--- config.mk ---
export PLATFORM = ihp-sg13g2
export DESIGN_NAME = comparator_bist
export DESIGN_NICKNAME = d
export VERILOG_FILES = /design/src/rtl/comparator_bist.sv
export SDC_FILE = /design/constraint.sdc
export NUM_CORES = 1
export LEC_CHECK = 0
export ABC_AREA = 1
export BUFFER_PORTS_ARGS = -buffer_cell sg13g2_buf_2
export CAP_MARGIN = 20
export CORE_MARGIN = 20
export CORE_UTILIZATION = 59
export CTS_CLUSTER_SIZE = 7
export DETAILED_ROUTE_END_ITERATION = 8
export HOLD_SLACK_MARGIN = 0.05
export PLACE_DENSITY = 0.86
export SLEW_MARGIN = 30
export SYNTH_ARGS = -nofsm -noshare
export SYNTH_HDL_FRONTEND = slang
export SYNTH_SLANG_ARGS = --single-unit
--- constraint.sdc ---
create_clock -name clk -period 1.7 [get_ports clk]
set_input_delay 0.085 -clock clk [delete_from_list [all_inputs] [get_ports clk]]
set_output_delay 0.085 -clock clk [all_outputs]
set_load 0.02 [all_outputs]
--- src/rtl/comparator_bist.sv ---
// On-chip exhaustive tester for a WIDTH-input, 1-output combinational unit:
// walks every input code, captures the response and compares it to a golden table.
module comparator_bist #(
    parameter int                  WIDTH    = 4,
    parameter int                  SETTLE   = 1,
    parameter logic [2**WIDTH-1:0] EXPECTED = 16'hFC00
) (
    input  logic                  clk,
    input  logic                  rst,
    input  logic                  start,
    input  logic                  dut_out,
    output logic [WIDTH-1:0]      dut_in,
    output logic                  busy,
    output logic                  done,
    output logic                  pass,
    output logic [2**WIDTH-1:0]   result,
    output logic [WIDTH:0]        fail_count,
    output logic [WIDTH-1:0]      fail_index
);

    localparam int NCODES = 2**WIDTH;
    localparam int HW     = (SETTLE > 0) ? $clog2(SETTLE + 1) : 1;

    localparam logic [HW-1:0]    SETTLE_CNT = HW'(SETTLE);
    localparam logic [WIDTH-1:0] LAST_CODE  = {WIDTH{1'b1}};

    localparam logic [1:0] S_IDLE = 2'd0;
    localparam logic [1:0] S_RUN  = 2'd1;
    localparam logic [1:0] S_DONE = 2'd2;

    logic [1:0]        state_q, state_d;
    logic [HW-1:0]     hold_q, hold_d;
    logic [WIDTH-1:0]  dut_in_q, dut_in_d;
    logic              busy_q, busy_d;
    logic              done_q, done_d;
    logic              pass_q, pass_d;
    logic [NCODES-1:0] result_q, result_d;
    logic [WIDTH:0]    fail_count_q, fail_count_d;
    logic [WIDTH-1:0]  fail_index_q, fail_index_d;

    always_comb begin
        state_d      = state_q;
        hold_d       = hold_q;
        dut_in_d     = dut_in_q;
        busy_d       = busy_q;
        done_d       = done_q;
        pass_d       = pass_q;
        result_d     = result_q;
        fail_count_d = fail_count_q;
        fail_index_d = fail_index_q;

        case (state_q)
            S_IDLE, S_DONE: begin
                if (start) begin
                    state_d      = S_RUN;
                    busy_d       = 1'b1;
                    done_d       = 1'b0;
                    pass_d       = 1'b0;
                    dut_in_d     = '0;
                    hold_d       = '0;
                    result_d     = '0;
                    fail_count_d = '0;
                    fail_index_d = '0;
                end
            end
            S_RUN: begin
                if (hold_q == SETTLE_CNT) begin
                    result_d[dut_in_q] = dut_out;
                    if (dut_out != EXPECTED[dut_in_q]) begin
                        fail_count_d = fail_count_q + (WIDTH+1)'(1);
                        if (fail_count_q == '0) begin
                            fail_index_d = dut_in_q;
                        end
                    end
                    hold_d = '0;
                    // Final capture and DONE entry share an edge so status is complete when done rises.
                    if (dut_in_q == LAST_CODE) begin
                        state_d = S_DONE;
                        busy_d  = 1'b0;
                        done_d  = 1'b1;
                        pass_d  = (fail_count_d == '0);
                    end else begin
                        dut_in_d = dut_in_q + WIDTH'(1);
                    end
                end else begin
                    hold_d = hold_q + HW'(1);
                end
            end
            default: begin
                state_d = S_IDLE;
            end
        endcase
    end

    always_ff @(posedge clk or posedge rst) begin
        if (rst) begin
            state_q      <= S_IDLE;
            hold_q       <= '0;
            dut_in_q     <= '0;
            busy_q       <= 1'b0;
            done_q       <= 1'b0;
            pass_q       <= 1'b0;
            result_q     <= '0;
            fail_count_q <= '0;
            fail_index_q <= '0;
        end else begin
            state_q      <= state_d;
            hold_q       <= hold_d;
            dut_in_q     <= dut_in_d;
            busy_q       <= busy_d;
            done_q       <= done_d;
            pass_q       <= pass_d;
            result_q     <= result_d;
            fail_count_q <= fail_count_d;
            fail_index_q <= fail_index_d;
        end
    end

    assign dut_in     = dut_in_q;
    assign busy       = busy_q;
    assign done       = done_q;
    assign pass       = pass_q;
    assign result     = result_q;
    assign fail_count = fail_count_q;
    assign fail_index = fail_index_q;

endmodule
# Word-level counts from Yosys, hierarchy flattened
# Memory sizes are Yosys's and may differ from the RTL's.
# Index checks and enable logic that the tools add are counted.
[word_totals] word_cells=75 output_inout_bits=32 latch_bits=0 reg_bits=35 memories=1 romBits=16 ramBits=0 inputBits=4
[mem_list] name="(no name shown)" words=16 width=1 rd=1 rd_clocked_by_memory_dff=0 wr=0 line_no="69" source="if (dut_out != EXPECTED[dut_in_q]) begin"
[op_classes] mul=0 muxes=38 magnitude_cmp=2 bitwise_logic=0 eq_ne=10 shift=0 n_reduce_logical=12 div=0 n_addsub=3
[op_table] cell="2-to-1 mux 16 bit" n=2
[op_table] cell="case mux 16 bit (2 select lines)" n=1
[op_table] cell="2-to-1 mux 5 bit" n=5
[op_table] cell="2-to-1 mux 4 bit" n=6
[op_table] cell="bitwise mux 16 bit" n=1
[op_table] cell="case mux 4 bit (2 select lines)" n=2
[op_table] cell="inequality test 2 bit (second input constant)" n=6
[op_table] cell="2-to-1 mux 1 bit" n=11
[op_table] cell="zero test 5 bit" n=2
[op_table] cell="case mux 5 bit (2 select lines)" n=1
[op_table] cell="case mux 1 bit (2 select lines)" n=4
[op_table] cell="AND reduction 4 bit" n=2
[op_table] cell="2-to-1 mux 2 bit" n=3
[op_table] cell="AND reduction 3 bit" n=2
[op_table] cell="adder 5 x 1 -> 5 bit (second input constant)" n=1
[op_table] cell="< comparator 4 x 5 -> 1 bit (second input constant)" n=1
[op_table] cell="AND reduction 5 bit" n=1
[op_table] cell="adder 4 x 1 -> 4 bit (second input constant)" n=1
[op_table] cell="demux 1 bit (select 4 bit)" n=1
[op_table] cell="equality test 4 bit (second input constant)" n=1
[op_table] cell="greater-or-equal comparator 4 x 1 -> 1 bit (second input constant)" n=1
[op_table] cell="case mux 2 bit (2 select lines)" n=1
[op_table] cell="equality test 2 x 1 -> 1 bit (second input constant)" n=1
[op_table] cell="equality test 2 bit (second input constant)" n=1
[op_table] cell="7 further kinds" n=7

# Depth between registers and ports, before layout
# Gate-level depths: netlist of run 1.
[logic_depth] depth_word=10 mapped_depth=12 ltp_nobuf=12

# Worst setup path after synthesis of run 1
# OpenSTA, ideal clock, no wires.
[synth_path] path_type="register to register" start="register dut_in_q[3] (netlist: dut_in[3])" end="register fail_count_q[4] (netlist: fail_count[4])" stages_incl_launch_ff=11 arrival_ns=0.968 synth_period_minus_slack_ns=1.088 path_buffers=0 required_time_ns=1.580 setup_slack_ns=0.612 setup_time_ns=0.120 cell_sequence="dfrbpq_1 nand2_2 nand2_1 nand2_1 nand2_1 nand3_1 nor2_1 nand2_1 xnor2_1 nand2_1 nand2_1"
[synth_via] elab_chain_len=8
[synth_rtl] item="start: declaration" line_no="33" source="logic [WIDTH-1:0] dut_in_q, dut_in_d;"
[synth_rtl] item="start signal: assignment" line_no="109" source="dut_in_q <= dut_in_d;"
[synth_rtl] item="memory (16 x 1 bit)"
[synth_rtl] item="2-to-1 mux 1 bit (not written as such)" line_no="69"
[synth_rtl] item="inequality test 1 bit" line_no="69"
[synth_rtl] item="2-to-1 mux 5 bit" line_no="69"
[synth_rtl] item="2-to-1 mux 5 bit" line_no="67" source="if (hold_q == SETTLE_CNT) begin"
[synth_rtl] item="2-to-1 mux 5 bit" line_no="52" source="case (state_q)"
[synth_rtl] item="2-to-1 mux 5 bit" line_no="67"
[synth_rtl] item="case mux 5 bit (2 select lines)" line_no="52"
[synth_rtl] item="end signal: assignment" line_no="114" source="fail_count_q <= fail_count_d;"
[synth_rtl] item="end: declaration" line_no="38" source="logic [WIDTH:0] fail_count_q, fail_count_d;"
# Every way passes these cells. The select of a mux whose other input is x is not followed.
# A chain may end at the register's enable or synchronous reset.

# Worst setup path after layout of run 1
[layout_path] start="register state_q[0]" end="register result_q[11] (netlist: result[11])"
[layout_via] elab_chain_len=4 elab_cells_between_ends=9 classes_between="4 x eq/ne; 1 x mux; 4 x reduce/logical"
[layout_rtl] item="start: declaration" line_no="31" source="logic [1:0] state_q, state_d;"
[layout_rtl] item="start signal: assignment" line_no="107" source="state_q <= state_d;"
[layout_rtl] item="equality test 2 bit / zero test 2 bit (equally long branches)" line_no="52"
[layout_rtl] item="OR reduction 2 bit" line_no="52"
[layout_rtl] item="inequality test 2 bit (no line) / nonzero test 2 bit (equally long branches)"
[layout_rtl] item="AND reduction 3 bit (no line)"
[layout_rtl] item="end signal: assignment" line_no="113" source="result_q <= result_d;"
[layout_rtl] item="end: declaration" line_no="37" source="logic [NCODES-1:0] result_q, result_d;"
# Parallel ways exist; a longest one is shown, timed or not.

==> results of run 1 <==
==> cell families (layout without fill, tap and decap cells) <==
| family | count (synthesis) | after routing | synth area share [%] |
|---|---|---|---|
| buffers and inverters | 41 | 100 | 7.27 |
| DFF | 35 | 35 | 53.7 |
| and+or+nand+nor | 96 | 96 | 24.0 |
| xor gates and xnor gates | 4 | 4 | 1.82 |
| AOI/OAI and AO/OA | 44 | 44 | 13.2 |
==> power breakdown <==
group | switching, mW | total [mW] | internal, mW
combinational | 0.664 | 1.00 | 0.336
sequential | 0.130 | 1.63 | 1.50
clock | 0.191 | 0.394 | 0.202
==> sequential cells by signal, summed over array words and instances (netlist names) <==
signal,cells
done,1
state_q,2
pass,1
hold_q,1
result,16
dut_in,4
fail_count,5
fail_index,4
busy,1
==> area by class of cell <==
type | count | area share, %
Timing Repair Buffer | 47 | 11.1
Clock inverter | 5 | 0.725
Inverter | 39 | 5.80
Sequential cell | 35 | 45.7
Multi-Input combinational cell | 144 | 33.2
Clock buffer | 9 | 3.48
==> routing by layer <==
layer | global-route usage (%) | routed length (µm)
Metal2 | 18.0 | 3170
Metal3 | 10.8 | 2670
Metal4 | 0.0380 | 120
Metal5 | 0 | 0
==> stage by stage <==
stage / power [mW] / utilization, % / hold WS [ns] / instances / cell area (µm²)
after detailed placement: 2.64 / 72.1 / 0.262 / 264 / 3580
after floorplan: 2.26 / - / 0.169 / 220 / 3190
after global placement: 2.62 / 72.1 / 0.260 / 264 / 3580
final: 3.02 / 75.6 / 0.107 / 279 / 3750
after CTS: 3.04 / 75.6 / 0.101 / 279 / 3750
after global routing: 3.20 / 75.6 / 0.0954 / 279 / 3750
==> cell usage after synthesis, drive strengths merged <==
cell type	count
nor2b	1
a21oi	11
nand3	15
a22oi	2
nor2	36
nand4	2
nor3	4
buf	2
nand2	37
dfrbpq	35
a221oi	1
xnor2	4
inv	39
nor4	1
o21ai	26
a21o	4
==> timing repair <==
item | in CTS | in global routing
hold endpoints to repair | 1 | 0
setup buffers | 0 | 0
hold buffers | 1 | 0
==> cell usage in the layout, fill, tap and decap left out <==
cell / n
nor4_1: 1
a21o_1: 4
nor2_2: 3
nand3_1: 15
nor3_1: 4
dfrbpq_1: 35
a21oi_1: 11
a221oi_1: 1
nand4_1: 2
buf_2: 36
nand2_1: 35
nor2b_2: 1
buf_1: 10
nor2_1: 33
xnor2_1: 4
nand2_2: 2
inv_2: 3
inv_1: 41
dlygate4sd3_1: 1
o21ai_1: 26
buf_4: 9
a22oi_1: 2
==> how the worst min path moves through the flow <==
| stage | to | depth (start not counted) |
|---|---|---|
| after floorplan | dut_in[3] | 1 |
| after global placement | dut_in[3] | 2 |
| after detailed placement | dut_in[3] | 2 |
| after CTS | result[6] | 2 |
| after global routing | result[6] | 2 |
| final | result[6] | 2 |
==> worst max-delay path, delay by kind of cell, from the launching register on <==
family	cells	cell delay, ns
and+or+nand+nor	6	0.67
buffers and inverters	4	0.39
DFF	1	0.22
==> flow_summary.yaml, run 1 <==
logic_synthesis:
  avgSynthCellArea_um2: 14.5
  ys_seq_elements: 35
  synth_nets: 224
  synth_top_area_cell: "dfrbpq_1"
  yosysWarningCount: 1
  synth-seq-area-share_pct: 53.7
  yosys-top-cells-area: "dfrbpq_1 (54%), nand2_1 (8.0%), nor2_1 (7.5%)"
  synth.top_cell.area_share_pct: 53.7
  syn_area_um2: 3190
  syn_inst: 220
  yosys.cell_types.count: 19
sta:
  setup_viol: 0
  slew_headroom_pct: 90.3
  layout_setup_ws_ns: 0.312
  min_period_over_period_pct: 81.7
  rsz0062_at_grt: "no"
  fin_crit_ns: 1.39
  drv_fanout: 0
  drv_slew: 0
  timing.fmax_mhz: 720
  fin_skew_ns: 0.00373
  fin_setup_tns_ns: 0
  hold_viol_final: 0
  worst_pin_slew_ns: 0.244
worst_setup_path:
  r2r_end: "result[11]"
  cp.required_ns: 1.81
  cp-start-kind: "flop"
  path_class: "flop to flop"
  rrSetupSlack_ns: 0.31
  critPathSlowestCell: "dfrbpq_1"
  cp_cell_sequence: "inv_2, nor2_2, inv_2, nor2b_2, nor2_2, buf_1, nor2_1, inv_1, nor3_1, nor2_1"
  cpPeakStageDelay_ns: 0.22
  endpoint_kind: "flop"
  r2r_cells: 10
  reg2reg_from: "state_q[0]"
  crit_arrival_ns: 1.49
  crit_fanout: 8
  cp-startpoint: "state_q[0]"
  cp-endpoint: "result[11]"
die:
  die-width_um: 114
  coreArea_um2: 4960
  num_rows: 18
  taps: 0
  initial_utilization_pct: 64.3
  io_pins: 36
  die_y_um: 114
  die_area_um2: 12900
route:
  drc: 0
  wl_per_cell_um: 21.4
  wirelength_mm: 5.96
  viasPerCell: 5.79
  ant_nets: 0
  vias: 1616
  drtIter0Drc: 150
  firstDrtPassIters: 4
power_and_ir_drop:
  p_leak_nw: 95.3
  peakVddDrop_mv: 5.94
  powerDensity_nw_per_um2: 805
place:
  port_buffers: 35
  globalplace.congestion: 0.484
  place_hpwl_mm: 4.67
  place_ws_ns: 0.360
global_routing:
  overflow: 0
  grt_pass1_vias: 1626
  grt_pass1_wl_mm: 9.71
  antenna_found_initial: 0
  grt_util_all_layers_pct: 6.97
  grt_max_degree: 9
final_layout:
  fillers: 232
  drive_gt1_share_pct: 19.4
  areaGrowthSynthToFinish_pct: 17.5
  final_nets: 280
  multiInputGateArea_um2: 1250
  num_antenna_cells: 0
  seqCellArea_um2: 1710
clock_network:
  cts.sinks: 35
  htree_levels: 3
  cts_resized: 0
  cts_buffer_depth: 2
  ctsRootBufferMaster: "buf_4"
  cts_tree: "done"
  path_clk_slew_ns: 0.04
  clk_latency_ns: 0.22
  cts_made_buffers: 9
min_path:
  hold_path_class: "input port to async pin"
run:
  cap_violations: 0
run_status:
  status: "complete, no violations"
Power figures use the tool's default switching activity.
==> run 2: changes to the inputs <==
--- a/config.mk
+++ b/config.mk
@@ -8,12 +8,13 @@
 export ABC_AREA = 1
 export BUFFER_PORTS_ARGS = -buffer_cell sg13g2_buf_2
 export CAP_MARGIN = 20
+export CORE_ASPECT_RATIO = 1.5
 export CORE_MARGIN = 20
-export CORE_UTILIZATION = 59
+export CORE_UTILIZATION = 55
 export CTS_CLUSTER_SIZE = 7
 export DETAILED_ROUTE_END_ITERATION = 8
 export HOLD_SLACK_MARGIN = 0.05
-export PLACE_DENSITY = 0.86
+export PLACE_DENSITY = 0.81
 export SLEW_MARGIN = 30
 export SYNTH_ARGS = -nofsm -noshare
 export SYNTH_HDL_FRONTEND = slang
==> constraint.sdc (replaced) <==
create_clock -name clk -period 1.3 [get_ports clk]
set_input_delay 0.065 -clock clk [delete_from_list [all_inputs] [get_ports clk]]
set_output_delay 0.065 -clock clk [all_outputs]
set_load 0.02 [all_outputs]
==> run 2 against run 1 <==
Compared with the run above: maximum frequency is 14% higher; combinational power is 36% higher; cell area is 2.1% higher; clock power is 33% higher; global-route usage is 0.29 points lower; utilization is 4.4 points lower; critical path depth stayed put; via count is 2.0% higher; clock skew is 0.0033 ns higher; sequential cell count stayed put; wire length is 6.5% higher; critical endpoint is now fail_count[4]; largest cell class unchanged.
==> flow_summary.yaml, run 2 (synthesis gave the netlist of run 1 again) <==
die:
  die_y_um: 133
  initial_utilization_pct: 59.3
  io_pins: 36
  die-width_um: 102
  num_rows: 23
  die_area_um2: 13600
  coreArea_um2: 5380
  taps: 0
sta:
  hold_viol_final: 0
  drv_fanout: 0
  fin_skew_ns: 0.00707
  fin_crit_ns: 1.21
  min_period_over_period_pct: 93.3
  worst_hold_slack_ns: 0.131
  timing.fmax_mhz: 824
  fin_setup_tns_ns: 0
  worst_pin_slew_ns: 0.230
  setup_viol: 0
  drv_slew: 0
  slew_headroom_pct: 90.8
place:
  port_buffers: 35
  placed_area_um2: 3610
  place_hpwl_mm: 4.95
  globalplace.congestion: 0.484
clock_network:
  path_clk_slew_ns: 0.04
  cts.sinks: 35
  cts_tree: "done"
  clk_latency_ns: 0.23
  cts_made_buffers: 9
  ctsRootBufferMaster: "buf_4"
  htree_levels: 3
  cts_buffer_depth: 2
final_layout:
  drive_gt1_share_pct: 20.6
  areaGrowthSynthToFinish_pct: 19.9
  num_antenna_cells: 0
  final_nets: 288
  layout_common_cells: "inv_1 (41), buf_2 (37), dfrbpq_1 (35)"
  fillers: 258
  final_common_cell: "inv_1"
  design_area_um2: 3830
  largest_reg_flops: 16
route:
  firstDrtPassIters: 4
  drtIter0Drc: 62
  wl_metal2_mm: 3.59
  dr_wl_metal3_mm: 2.44
  viasPerCell: 5.74
  wirelength_mm: 6.35
  wl_per_cell_um: 22.1
  ant_nets: 0
  wl_metal4_um: 322
  vias: 1648
  top_layer_used: "Metal4"
  drc: 0
worst_setup_path:
  crit_fanout: 6
  path_class: "flop to flop"
  cp-start-kind: "flop"
  endpoint_kind: "flop"
  cp.required_ns: 1.41
  rrSetupSlack_ns: 0.09
  crit_arrival_ns: 1.32
global_routing:
  overflow: 0
  antenna_found_initial: 0
  grt_pass1_vias: 1532
  grt_pass1_wl_mm: 9.73
  grt_max_degree: 9
  grt_util_all_layers_pct: 6.67
power_and_ir_drop:
  peakVddDrop_mv: 16.1
  powerDensity_nw_per_um2: 1050
  p_leak_nw: 116
run:
  cap_violations: 0
min_path:
  hold_path_class: "input port to flop"
run_status:
  status: "complete, no violations"
run 2: worst max-delay path, stage by stage (launching register included):
cell      delay [ns]
dfrbpq_1        0.25
nand2_1         0.12
nand2_1         0.09
nand2_1         0.08
nand2_1         0.08
nand3_1         0.10
nor2_1          0.07
nand2_1         0.10
xnor2_1         0.12
nand2_1         0.05
nand2_1         0.04
run 2: worst paths after layout:
check | from | end | cells past startpoint
hold reg to reg | fail_index[0] | fail_index[0] | 2
setup / recovery | dut_in[1] | fail_count[4] | 10
max in group asynchronous | rst | busy | 4
setup reg to reg | dut_in[1] | fail_count[4] | 10
hold / removal | dut_out | result[15] | 3
min in group asynchronous | rst | result[7] | 2
run 2: stage by stage:
stage / worst slack [ns] / utilization, % / power [mW] / std cells
after floorplan: 0.212 / - / 2.96 / 220
after global placement: 0.0731 / 67.0 / 3.46 / 267
after detailed placement: 0.105 / 67.0 / 3.48 / 267
after CTS: 0.0709 / 70.3 / 4.00 / 282
after global routing: -0.0159 / 71.1 / 4.25 / 287
final: 0.0865 / 71.1 / 4.02 / 287
run 2: power breakdown:
part / internal, mW / switching [mW] / total, mW
Combinational: 0.472 / 0.890 / 1.36
Sequential: 1.96 / 0.177 / 2.13
Clock: 0.265 / 0.258 / 0.523
run 2: what timing repair did:
action / 4_1_cts / 5_1_grt
setup buffers: 0 / 5
endpoints found under the setup margin: 0 / 8
hold buffers: 1 / 0
gates resized for setup: 0 / 3
endpoints found under the hold margin: 1 / 0
run 2: layer usage:
metal,global-route usage (%),up-vias
Metal1,-,861
Metal2,19.2,738
Metal3,8.73,49
Metal4,0.325,0
Metal5,0,-
run 2: layout make-up:
type,instances,area (µm²),area share (%)
sequential,35,1710,44.8
clock inverter,5,27.2,0.711
clock buffer,9,131,3.41
multi-input combinational,144,1260,32.8
inverter,39,218,5.68
timing repair buffer,55,483,12.6
==> run 3: changes to the inputs <==
--- a/config.mk
+++ b/config.mk
@@ -6,15 +6,15 @@
 export NUM_CORES = 1
 export LEC_CHECK = 0
 export ABC_AREA = 1
-export BUFFER_PORTS_ARGS = -buffer_cell sg13g2_buf_2
 export CAP_MARGIN = 20
-export CORE_ASPECT_RATIO = 1.5
 export CORE_MARGIN = 20
-export CORE_UTILIZATION = 55
+export CORE_UTILIZATION = 61
 export CTS_CLUSTER_SIZE = 7
 export DETAILED_ROUTE_END_ITERATION = 8
+export DONT_BUFFER_PORTS = 1
+export GPL_TIMING_DRIVEN = 0
 export HOLD_SLACK_MARGIN = 0.05
-export PLACE_DENSITY = 0.81
+export PLACE_DENSITY = 0.8
 export SLEW_MARGIN = 30
 export SYNTH_ARGS = -nofsm -noshare
 export SYNTH_HDL_FRONTEND = slang
==> run 3 against run 2 <==
Compared with the run above: sequential share of layout area is 2.8 points higher; combinational power fell by 21%; sequential cell count unchanged; clock skew shrank 0.00059 ns; highest routed layer is now Metal5.
==> flow_summary.yaml, run 3 (synthesis gave the netlist of run 1 again) <==
place:
  place_hpwl_mm: 4.88
  placed_area_um2: 3270
  globalplace.congestion: 0.490
  port_buffers: 0
  place_ws_ns: -0.259
global_routing:
  grt_pass1_wl_mm: 10.0
  grt_util_all_layers_pct: 7.49
  grtUsagemetal4_pct: 0.428
  overflow: 0
  grt_max_degree: 9
  grt_pass1_vias: 1544
  grt_use_metal3_pct: 11.5
  busiest_layer: "Metal2"
  antenna_found_initial: 0
  metal2_usage_pct: 19.1
sta:
  drv_fanout: 0
  hold_viol_final: 0
  slew_headroom_pct: 90.4
  timing.fmax_mhz: 801
  setup_viol: 0
  fin_skew_ns: 0.00647
  layout_setup_ws_ns: 0.0520
  drv_slew: 0
  min_period_over_period_pct: 96.0
  worst_pin_slew_ns: 0.242
  fin_crit_ns: 1.25
route:
  ant_nets: 0
  viasPerCell: 6.50
  vias: 1684
  wl_metal4_um: 688
  wl_metal2_mm: 3.27
  drc: 0
  dr_wl_metal3_mm: 2.90
  firstDrtPassIters: 4
  wirelength_mm: 6.89
  drtIter0Drc: 145
  wl_per_cell_um: 26.6
final_layout:
  final_common_cell: "inv_1"
  design_area_um2: 3630
  fillers: 207
  post-route-util_pct: 74.0
  drive_gt1_share_pct: 14.3
  layout_common_cells: "inv_1 (41), nor2_1 (31), dfrbpq_1 (30)"
  num_antenna_cells: 0
  areaGrowthSynthToFinish_pct: 13.6
  largest_reg_flops: 16
  final_nets: 260
die:
  die-width_um: 112
  io_pins: 36
  taps: 0
  num_rows: 18
  die_y_um: 112
  coreArea_um2: 4900
  initial_utilization_pct: 65.2
  die_area_um2: 12600
run_status:
  status: "complete, no violations"
worst_setup_path:
  endpoint_kind: "flop"
  cp_top_family: "simple AND/OR/NAND/NOR gates"
  cp_cell_sequence: "inv_2, nor2_2, inv_4, nor2b_2, nor2_2, buf_8, nor2_2, nand3_1, nor2_1, nand2_1, nor2_1, nand2_1, nand2_1"
  crit_fanout: 8
  critPathSlowestCell: "dfrbpq_2"
  crit_arrival_ns: 1.36
  cpPeakStageDelay_ns: 0.21
  path_buf_inv: 3
  cp.required_ns: 1.41
  path_class: "flop to flop"
  cp-start-kind: "flop"
clock_network:
  htree_levels: 3
  cts_tree: "done"
  path_clk_slew_ns: 0.04
  cts_buffer_depth: 2
  ctsRootBufferMaster: "buf_4"
  cts.sinks: 35
  cts_made_buffers: 9
  clk_latency_ns: 0.22
power_and_ir_drop:
  p_leak_nw: 102
  fin_total_pwr_mw: 3.98
  peakVddDrop_mv: 7.34
  powerDensity_nw_per_um2: 1100
min_path:
  hold_path_class: "input port to async pin"
run:
  cap_violations: 0
## run 3: path summary, 6_finish.rpt
path | from | endpoint | slack (ns) | cells after the start
min in group clk | dut_out | fail_count[1] | 0.16 | 5
worst max-delay path | state_q[0] | pass | 0.05 | 13
worst max register to register | state_q[0] | pass | 0.05 | 13
worst min-delay path | rst | state_q[0] | 0.13 | 2
max in group asynchronous | rst | fail_index[2] | 0.58 | 4
worst min register to register | state_q[1] | state_q[1] | 0.31 | 2
## run 3: power breakdown
group	internal, mW	switching [mW]	total, mW
Sequential	1.97	0.402	2.38
Combinational	0.375	0.702	1.08
Clock	0.265	0.259	0.524
## run 3: through the flow
| stage | cells | setup TNS, ns | hold WS, ns |
|---|---|---|---|
| 2_1_floorplan | 220 | 0 | 0.149 |
| 3_3_place_gp | 220 | -0.0209 | 0.157 |
| 3_5_place_dp | 231 | -3.74 | 0.161 |
| 4_1_cts | 252 | 0 | 0.122 |
| 5_1_grt | 259 | -0.0372 | 0.122 |
| 6_report | 259 | 0 | 0.134 |
## run 3: per-layer routing
layer | vias to the layer above | part of all wire (%)
Metal5 | - | 0.41
Metal1 | 813 | -
Metal4 | 5 | 10
Metal3 | 123 | 42
Metal2 | 743 | 47
## run 3: layout make-up
cell class	instances	area [µm²]	area share, %
clock inverter	5	27.2	0.750
buffer	2	14.5	0.400
timing repair buffer	25	227	6.25
sequential	35	1720	47.5
multi-input combinational	144	1280	35.4
clock buffer	9	131	3.60
inverter	39	221	6.10
## run 3: repair_timing
| item | CTS | global route |
|---|---|---|
| setup buffers | 5 | 7 |
| endpoints found under the hold margin | 3 | 0 |
| hold buffers | 2 | 0 |
| endpoints found under the setup margin | 27 | 20 |
| resized for setup | 9 | 14 |
| pin swaps | 1 | 8 |
